==> src/rtl/fetch_queue.sv <==
// fetch_queue: sequential instruction prefetch with credit-limited in-flight tracking,
// a {instr, pc} FIFO toward decode, and redirect flush with stale-response dropping.
module fetch_queue #(
  parameter int          DEPTH    = 4,
  parameter logic [15:0] RESET_PC = 16'h0000
) (
  input  logic        clk,
  input  logic        reset,
  output logic        imem_req,
  output logic [15:0] imem_addr,
  input  logic        imem_valid,
  input  logic [15:0] imem_rdata,
  output logic        instr_valid,
  output logic [15:0] instr,
  output logic [15:0] instr_pc,
  input  logic        instr_ready,
  input  logic        redirect,
  input  logic [15:0] redirect_pc
);
  localparam int AW = $clog2(DEPTH);
  localparam int CW = AW + 1;
  logic [15:0]   fetch_pc, resp_pc;
  logic [CW-1:0] inflight, drop, count;
  logic [AW-1:0] wr_ptr, rd_ptr;
  logic [15:0]   data_q [DEPTH];
  logic [15:0]   pc_q   [DEPTH];
  logic [CW:0]   used;
  logic          issue, push, pop;
  // every queued or outstanding instruction holds a credit, so pushes never need a full check
  assign used        = {1'b0, count} + {1'b0, inflight};
  assign issue       = !reset && !redirect && drop == '0 && used < (CW+1)'(DEPTH);
  assign push        = imem_valid && drop == '0 && !redirect;
  assign pop         = instr_valid && instr_ready && !redirect;
  assign imem_req    = issue;
  assign imem_addr   = issue ? fetch_pc : 16'h0000;
  assign instr_valid = count != '0;
  assign instr       = data_q[rd_ptr];
  assign instr_pc    = pc_q[rd_ptr];
  always_ff @(posedge clk) begin
    if (reset) begin
      fetch_pc <= RESET_PC;
      resp_pc  <= RESET_PC;
      inflight <= '0;
      drop     <= '0;
      count    <= '0;
      wr_ptr   <= '0;
      rd_ptr   <= '0;
      for (int i = 0; i < DEPTH; i++) begin
        data_q[i] <= '0;
        pc_q[i]   <= '0;
      end
    end else begin
      inflight <= inflight + CW'(issue) - CW'(imem_valid);
      if (issue) fetch_pc <= fetch_pc + 16'd1;
      if (redirect) begin
        fetch_pc <= redirect_pc;
        resp_pc  <= redirect_pc;
        drop     <= inflight - CW'(imem_valid);
        count    <= '0;
        wr_ptr   <= '0;
        rd_ptr   <= '0;
      end else begin
        if (imem_valid && drop != '0) drop <= drop - 1'b1;
        if (push) begin
          data_q[wr_ptr] <= imem_rdata;
          pc_q[wr_ptr]   <= resp_pc;
          wr_ptr         <= wr_ptr + 1'b1;
          resp_pc        <= resp_pc + 16'd1;
        end
        if (pop) rd_ptr <= rd_ptr + 1'b1;
        count <= count + CW'(push) - CW'(pop);
      end
    end
  end
endmodule
==> config.mk <==
export PLATFORM = ihp-sg13g2
export DESIGN_NAME = fetch_queue
export DESIGN_NICKNAME = d
export VERILOG_FILES = /design/src/rtl/fetch_queue.sv
export SDC_FILE = /design/constraint.sdc
export NUM_CORES = 1
export LEC_CHECK = 0
export ABC_AREA = 0
export BUFFER_PORTS_ARGS = -buffer_cell sg13g2_buf_2
export CORE_MARGIN = 20
export CORE_UTILIZATION = 59
export DETAILED_ROUTE_END_ITERATION = 12
export GPL_ROUTABILITY_DRIVEN = 0
export PLACE_DENSITY = 0.94
export SLEW_MARGIN = 20
export SYNTH_ARGS = -nofsm -noshare
export SYNTH_HDL_FRONTEND = slang
export SYNTH_SLANG_ARGS = --single-unit
==> constraint.sdc <==
create_clock -name clk -period 1.65 [get_ports clk]
set_clock_uncertainty 0.2 [all_clocks]
set_input_delay 0.0825 -clock clk [delete_from_list [all_inputs] [get_ports clk]]
set_output_delay 0.0825 -clock clk [all_outputs]
set_load 0.03 [all_outputs]
==> results.toml, run 1 <==
[worst_setup_path]
crit_path_end_kind = "register"
cp_slowest_stage_delay_ns = 0.27
path_cells = "nor3_2 -> o21ai_1 -> buf_4 -> buf_1 -> buf_1 -> nor4_1 -> xnor2_1 -> a21oi_1"
reg2reg_from = "drop[2]"
crit_type = "register to register"
crit_start = "drop[2]"
path_common_cell = "buf_1"
critical-path-slowest-cell = "nor4_1"
worst_setup_path_start_kind = "register"
worstPathRequired_ns = 1.69
critPathMaxFanout = 8
cp.arrival_ns = 1.80

[grt]
grtUsageTotal = 0.1293
grt_start_max_net_pins = 17
grt_pass1_vias = 8530
grt_pass1_wl_mm = 63.12
overflow = 0
antenna_found_initial = 0

[timing]
slew_violations = 0
worst_pin_slew_ns = 0.2972
hold_viol_final = 0
rsz0062_at_grt = "yes"
finalSetupViolations = 24
drv_fanout = 1
fin_ws_ns = -0.1151
fmax_ghz = 0.5665
setup-tns-final_ns = -1.264
finalCritPeriodShare = 1.070
max_slew_margin = 0.8815
fin_crit_ns = 1.765

[layout]
final_common_cell = "nand2_1"
area_growth_syn_to_layout_pct = 27.67
instances_no_fill = 1343
multiInputGateArea_sq_mm = 0.006677
drive_gt1_frac = 0.1482
final_area_sq_mm = 0.02110
num-fill-cells = 885
seqCellArea_sq_mm = 0.008586
layout_common_cells = "nand2_1, tiehi, dfrbpq_1"
n_antenna_cell = 0
utilization = 0.7771
layout.nets = 1367

[floorplanning]
die-width_um = 207.4
die_area_sq_mm = 0.04300
tapcell.inserted = 0
die_y_um = 207.4
initial_core_util = 0.6087
ios = 87
rows = 43
core-area_sq_mm = 0.02715

[hold_path]
hp-class = "input port to register"
holdCritStartpoint = "reset"

[power]
vdd_drop_max_uv = 8661
powerDensity_mw_per_mm2 = 526.9
leakagePower_nw = 572.2

[yosys]
ys_types = 37
synth_warnings = 1
seq_area_frac_synth = 0.5188
synth_cells = 943
ys.flop_type = "dfrbpq_1"
synth-seq-cells = 175
avgSynthCellArea_sq_um = 17.52
syn_area_sq_mm = 0.01653

[drt]
vias = 8952
viasPerCell = 6.666
routed_wl_mm = 42.61
antenna_left = 0
avgRoutedWirePerCell_um = 31.72
dr.pass1.iters = 5
drc_errors = 0
drtIter0Drc = 776

[run_status]
violations = "fanout limit, setup timing"
outcome = "complete, but fails checks"

[cts]
cts_root_buffer = "buf_8"
h-tree-depth = 5
cts_buffer_depth = 3
clk_latency_ns = 0.38
clkSlewWorstSetupHoldPaths_ns = 0.03
cts_tree = "built"
clock-sinks = 175
cts_buffers = 49

[place]
placed_cell_area_sq_mm = 0.01837
port_buffers = 86
dp_cells = 1216
hpwl_mm = 23.26

[flow_run]
cap_viol_max_count = 0
sequential cells by signal, summed over array words and instances (netlist names), named ones only:
register / count
drop: 3
pc_q: 64
resp_pc: 16
wr_ptr: 2
rd_ptr: 2
data_q: 64
inflight: 3
fetch_pc: 16
count: 3
layer usage:
layer,GRT usage,vias up,wire length (um)
Metal5,0,-,61
Metal3,0.1743,700,16340
Metal2,0.3508,4280,21370
Metal1,-,3954,-
Metal4,0.01410,18,4831
synthesized netlist by cell type, types with 2 or more instances:
cell type | n | area share
nor3_1 | 11 | 0.0060
nor2_2 | 2 | 0.0013
nor2_1 | 24 | 0.011
nor4_1 | 15 | 0.0099
nand3b_1 | 3 | 0.0023
mux2_1 | 10 | 0.011
and4_1 | 3 | 0.0026
a21o_1 | 5 | 0.0038
a21oi_1 | 34 | 0.019
o21ai_1 | 148 | 0.081
buf_4 | 14 | 0.012
xnor2_1 | 20 | 0.018
inv_1 | 41 | 0.014
or2_1 | 6 | 0.0033
nor3_2 | 2 | 0.0020
nor2b_1 | 2 | 0.0011
mux4_1 | 32 | 0.074
nand3_1 | 23 | 0.013
nand2_1 | 232 | 0.10
xor2_1 | 13 | 0.011
buf_1 | 44 | 0.019
nand4_1 | 11 | 0.0072
nand2b_1 | 4 | 0.0022
and2_1 | 24 | 0.013
buf_2 | 17 | 0.0093
a21oi_2 | 2 | 0.0018
buf_8 | 17 | 0.024
dfrbpq_1 | 175 | 0.52
kinds of logic (layout without fill, tap and decap cells):
kind of cell | after synthesis | count (layout) | share of synthesized area
other | 1 | 175 | 0.0004392
AND/OR/NAND/NOR | 368 | 368 | 0.1815
flip-flops | 175 | 175 | 0.5188
buffers and inverters | 134 | 360 | 0.07916
multiplexers | 42 | 42 | 0.08476
XOR/XNOR | 33 | 33 | 0.02899
AO/OA/AOI/OAI | 190 | 190 | 0.1064
report_power, final:
group          internal (mW)  switching [mW]
combinational          0.313           0.449
clock                   2.91            1.48
sequential              5.88          0.0907
layout make-up:
class	count	area share
sequential	175	0.4069
multi-input combinational	633	0.3165
clock buffer	49	0.07129
clock inverter	15	0.003870
inverter	42	0.01092
tie	175	0.06020
timing repair buffer	254	0.1303
path summary, 6_finish.rpt:
path                                      to  slack (ns)  depth (start not counted)
worst min-delay path             pc_q[3][13]        0.05                          7
worst min register to register  data_q[2][9]        0.10                          2
worst max-delay path            fetch_pc[12]       -0.12                          8
worst max register to register  fetch_pc[12]       -0.12                          8
worst max-delay path: cells and delay by family (launching register included):
kind                      cells  cell delay (ns)
AOI/OAI and AO/OA             2             0.20
xor gates and xnor gates      1             0.15
DFF                           1             0.22
buffers and inverters         3             0.41
and+or+nand+nor               2             0.43
per-stage QoR:
stage / power, mW / hold WS, ns / worst slack [ns]
5_1_grt: 11.33 / 0.02693 / -0.1501
4_1_cts: 10.95 / 0.003685 / -0.02502
3_3_place_gp: 6.558 / 0.01833 / 0.09615
3_5_place_dp: 6.576 / 0.02192 / 0.05121
2_1_floorplan: 6.430 / -0.02193 / 0.1104
6_report: 11.12 / 0.04919 / -0.1151
timing repair:
item	CTS	global route
endpoints found under the setup margin	42	122
resized for setup	21	27
setup buffers	15	2
hold endpoints to repair	120	0
pin swaps	4	4
hold buffers	47	0
Power figures use the tool's default switching activity.
==> inputs of run 2 (changes only) <==
- CORE_ASPECT_RATIO: unset -> 2
==> run 2 against run 1 <==
  * Utilization increased by 1.3 points
  * First-iteration DRC count increased by 16%
  * Via count shrank 1.3%
  * Die area is 1.9% higher
  * Cell count rose by 1.2%
  * Sequential power about the same
  * Critical path type is now register to output pin
  * Highest routed layer unchanged
  * Total power increased by 0.43%
  * Clock power is essentially flat
  * Fmax rose by 1.2%
  * Global-route usage down 0.44 points
  * The run still ends with fanout limit, setup timing unresolved
  * Non-clock buffer count grew 16
  * Largest power group unchanged
  * Combinational power is 7.3% higher
==> results.toml, run 2 (same netlist as run 1, synthesis figures left out) <==
[worst_setup_path]
crit_path_end_kind = "output pin"
crit_start = "drop[1]"
path_cells = "nor3_2 -> o21ai_1 -> nor2_2 -> buf_2 -> buf_8 -> and2_2 -> buf_8"
path_common_cell = "buf_8"
critical-path-slowest-cell = "dfrbpq_1"
crit_type = "register to output pin"
rrSetupSlack_ns = -0.02
reg2reg_from = "inflight[1]"
cp.arrival_ns = 1.46
worst_setup_path_start_kind = "register"
critPathMaxFanout = 8
cp_slowest_stage_delay_ns = 0.24
worstPathRequired_ns = 1.37

[grt]
grtUsageTotal = 0.1249
grt_pass1_vias = 8260
grt_start_max_net_pins = 17
grt_busiest_layer = "Metal2"
antenna_found_initial = 0
use_metal2 = 0.3568
grt_pass1_wl_mm = 61.11
use_metal3 = 0.1424
overflow = 0
grtUsagemetal4 = 0.02283

[floorplanning]
die_area_sq_mm = 0.04381
die_y_um = 276.7
tapcell.inserted = 0
core-area_sq_mm = 0.02723
die-width_um = 158.3
ios = 87
rows = 61
initial_core_util = 0.6070

[drt]
routed_wl_mm = 42.65
antenna_left = 0
drtIter0Drc = 898
avgRoutedWirePerCell_um = 31.39
vias = 8834
drc_errors = 0
viasPerCell = 6.500
dr.pass1.iters = 5

[layout]
area_growth_syn_to_layout_pct = 30.22
final_common_cell = "nand2_1"
n_antenna_cell = 0
multiInputGateArea_sq_mm = 0.006733
instances_no_fill = 1359
num-fill-cells = 875
drive_gt1_frac = 0.1626
layout_common_cells = "nand2_1, tiehi, dfrbpq_1"
layout.nets = 1383
seqCellArea_sq_mm = 0.008589
reg.largest.list = "data_q x64, pc_q x64"

[power]
power.total_mw = 11.16
powerDensity_mw_per_mm2 = 518.8
vdd_drop_max_uv = 10670
leakagePower_nw = 559.2

[timing]
finalSetupViolations = 11
max_slew_margin = 0.8426
fin_ws_ns = -0.09370
fin_crit_ns = 1.744
drv_fanout = 1
worst_pin_slew_ns = 0.3946
slew_violations = 0
rsz0062_at_grt = "yes"
finalCritPeriodShare = 1.057
hold_viol_final = 0
fmax_ghz = 0.5735

[cts]
cts_root_buffer = "buf_8"
cts_buffer_depth = 3
cts_buffers = 49
cts_tree = "built"
clock-sinks = 175
h-tree-depth = 5
clk_latency_ns = 0.37
clkSlewWorstSetupHoldPaths_ns = 0.03

[place]
pre_cts_ws_ns = 0.04259
dp_cells = 1230
port_buffers = 86
hpwl_mm = 24.27

[run_status]
violations = "fanout limit, setup timing"
outcome = "complete, but fails checks"

[hold_path]
holdCritStartpoint = "redirect"
hp-class = "input port to register"

[flow_run]
cap_viol_max_count = 0
run 2: per-layer routing:
metal / routed length (um) / up-vias / share of wire
Metal1: - / 3981 / -
Metal2: 22580 / 4111 / 0.53
Metal3: 13780 / 732 / 0.32
Metal4: 6261 / 10 / 0.15
Metal5: 29 / - / 0.00068
run 2: timing repair:
| item | 4_1_cts | 5_1_grt |
|---|---|---|
| hold buffers | 45 | 0 |
| setup buffers | 11 | 14 |
| hold endpoints to repair | 112 | 0 |
| resized for setup | 40 | 48 |
| endpoints found under the setup margin | 45 | 117 |
| pin swaps | 4 | 9 |
run 2: metrics by stage:
| stage | util | hold WS, ns | setup TNS, ns | cell area, sq um |
|---|---|---|---|---|
| final | 0.7904 | 0.06014 | -0.5686 | 21520 |
| after global placement | 0.6823 | 0.06484 | 0 | 18580 |
| after detailed placement | 0.6823 | 0.07040 | 0 | 18580 |
| after floorplan | - | -0.02193 | 0 | 17790 |
| after global routing | 0.7904 | 0.06357 | -1.636 | 21520 |
| after CTS | 0.7795 | 0.04206 | -0.1423 | 21220 |
run 2: critical path: cells and delay by family (launching register included):
family	cells	cell delay, ns
AO/OA/AOI/OAI	1	0.16
buffers and inverters	3	0.30
flip-flops	1	0.24
AND/OR/NAND/NOR	3	0.39
run 2: layout make-up:
type,instances,share of cell area
Sequential cell,175,0.3992
Multi-Input combinational cell,633,0.3129
Timing Repair Buffer,270,0.1445
Clock buffer,49,0.06990
Tie cell,175,0.05902
Inverter,42,0.01071
Clock inverter,15,0.003794
run 2: path summary, 6_finish.rpt:
path                   to  depth (start not counted)
min           pc_q[2][10]                          8
max          imem_addr[3]                          7
min reg2reg    pc_q[3][2]                          2
max reg2reg   fetch_pc[7]                          8
run 2: where the power goes:
group / switching (mW) / total [mW] / internal (mW)
sequential: 0.0909 / 5.97 / 5.88
combinational: 0.463 / 0.818 / 0.355
clock: 1.47 / 4.37 / 2.90
==> inputs of run 3 (changes only) <==
- MAX_ROUTING_LAYER: unset -> Metal4
==> run 3 against run 2 <==
  * Non-clock buffer count grew 6
  * The run still ends with fanout limit, setup timing unresolved
  * First-iteration DRC count grew 15%
  * Register-to-register slack worse by 0.02 ns
  * Total power rose by 0.16%
  * Routed wire length grew 1.4%
  * Critical path depth grew 2
  * Largest cell class unchanged
  * Worst setup slack improved by 0.055 ns
  * Sequential share of layout area decreased by 0.065 points
==> results.toml, run 3 (same netlist as run 1, synthesis figures left out) <==
[place]
hpwl_mm = 24.27
port_buffers = 86
pre_cts_ws_ns = 0.04259

[layout]
num-fill-cells = 866
final_common_cell = "nand2_1"
n_antenna_cell = 0
drive_gt1_frac = 0.1648
layout_common_cells = "nand2_1, tiehi, dfrbpq_1"
reg.largest.list = "data_q x64, pc_q x64"
layout.nets = 1389
area_growth_syn_to_layout_pct = 30.46

[cts]
cts_buffer_depth = 3
clkSlewWorstSetupHoldPaths_ns = 0.03
clk_latency_ns = 0.37
clock-sinks = 175
h-tree-depth = 5
cts_buffers = 49
cts_root_buffer = "buf_8"
cts_tree = "built"

[drt]
wl_metal3_mm = 14.04
drc_errors = 0
dr.pass1.iters = 5
avgRoutedWirePerCell_um = 31.68
vias = 8950
metal4WireLength_mm = 6.472
wl_metal2_mm = 22.73
drtIter0Drc = 1034
antenna_left = 0
viasPerCell = 6.557
top_layer = "Metal4"
routed_wl_mm = 43.24

[timing]
drv_fanout = 1
rsz0062_at_grt = "yes"
finalSetupViolations = 15
fmax_ghz = 0.5922
fin_crit_ns = 1.689
worst_pin_slew_ns = 0.4179
hold_viol_final = 0
fin_ws_ns = -0.03859
max_slew_margin = 0.8333
finalCritPeriodShare = 1.023
slew_violations = 0

[flow_run]
cap_viol_max_count = 0

[floorplanning]
die_y_um = 276.7
ios = 87
initial_core_util = 0.6070
core-area_sq_mm = 0.02723
tapcell.inserted = 0
rows = 61
die-width_um = 158.3
die_area_sq_mm = 0.04381

[worst_setup_path]
worstPathRequired_ns = 1.69
crit_type = "register to register"
path_common_cell = "buf_8"
path_delay_family = "simple AND/OR/NAND/NOR gates"
worst_setup_path_start_kind = "register"
critical-path-slowest-cell = "or4_1"
crit_buf_inv = 4
reg2reg_from = "count[1]"
rrSetupSlack_ns = -0.04
path_cells = "and2_1 -> or4_1 -> buf_2 -> buf_8 -> buf_4 -> buf_8 -> nor3_1 -> xnor2_1 -> a21oi_1"
crit_path_end_kind = "register"
cp.arrival_ns = 1.73
r2r_cells = 9
critPathMaxFanout = 7
r2r_end = "fetch_pc[5]"
cp_slowest_stage_delay_ns = 0.22

[power]
leakagePower_nw = 558.5
powerDensity_mw_per_mm2 = 518.7
vdd_drop_max_uv = 10890
power.total_mw = 11.18

[grt]
grtUsageTotal = 0.1717
grt_start_max_net_pins = 17
overflow = 0
antenna_found_initial = 0
grt_pass1_vias = 8294
grt_pass1_wl_mm = 61.36

[run_status]
outcome = "complete, but fails checks"
violations = "fanout limit, setup timing"

[hold_path]
hold_depth = 8
holdPathEnd = "pc_q[2][10]"
holdCritStartpoint = "redirect"
hp-class = "input port to register"
## run 3: worst max-delay path by stage
| stage | startpoint | slack [ns] | depth (start not counted) | to |
|---|---|---|---|---|
| floorplan | inflight[1] | 0.11 | 7 | fetch_pc[1] |
| global placement | fetch_pc[1] | 0.10 | 6 | fetch_pc[14] |
| detailed placement | fetch_pc[1] | 0.04 | 6 | fetch_pc[14] |
| CTS | count[1] | -0.03 | 7 | imem_addr[9] |
| global route | drop[1] | -0.12 | 8 | fetch_pc[5] |
| finish | count[1] | -0.04 | 9 | fetch_pc[5] |
## run 3: final cells by class
class,count,area [sq um],share of cell area
inverters,42,230.4,0.01069
clock buffers,49,1504,0.06977
clock inverters,15,81.65,0.003787
multi-input cells,633,6739,0.3126
flip-flops and latches,175,8591,0.3985
repair buffers,276,3143,0.1458
tie cells,175,1270,0.05891
## run 3: worst min-delay path: stages
cell and delay, ns:
buf_2 0.08, inv_2 0.05, nand4_1 0.05, buf_2 0.11
nor3_2 0.05, buf_8 0.09, nand2_1 0.04, o21ai_1 0.05
## run 3: per-stage QoR
step | cells | hold slack [ns] | utilization | instance area (sq um) | setup TNS [ns]
after floorplan | 1117 | -0.02193 | - | 17790 | 0
after global placement | 1230 | 0.06484 | 0.6823 | 18580 | 0
after detailed placement | 1230 | 0.07040 | 0.6823 | 18580 | 0
after CTS | 1349 | 0.04206 | 0.7795 | 21220 | -0.1423
after global routing | 1365 | 0.05668 | 0.7918 | 21560 | -1.547
final | 1365 | 0.06912 | 0.7918 | 21560 | -0.2287
## run 3: timing repair
action,in CTS,in global routing
hold endpoints to repair,112,0
hold buffers,45,0
gates resized for setup,40,54
cloned,0,0
setup buffers,11,21
pin swaps,4,10
endpoints found under the setup margin,45,114
## run 3: layer usage
| layer | global-route usage | up-vias |
|---|---|---|
| Metal5 | - | - |
| Metal4 | 0.02273 | 0 |
| Metal3 | 0.1424 | 750 |
| Metal2 | 0.3569 | 4192 |
| Metal1 | - | 4008 |
## run 3: where the power goes
part / total (mW) / switching, mW / internal (mW)
Combinational: 0.827 / 0.469 / 0.358
Sequential: 5.97 / 0.0915 / 5.88
Clock: 4.38 / 1.48 / 2.90
Total: 11.2 / 2.04 / 9.14
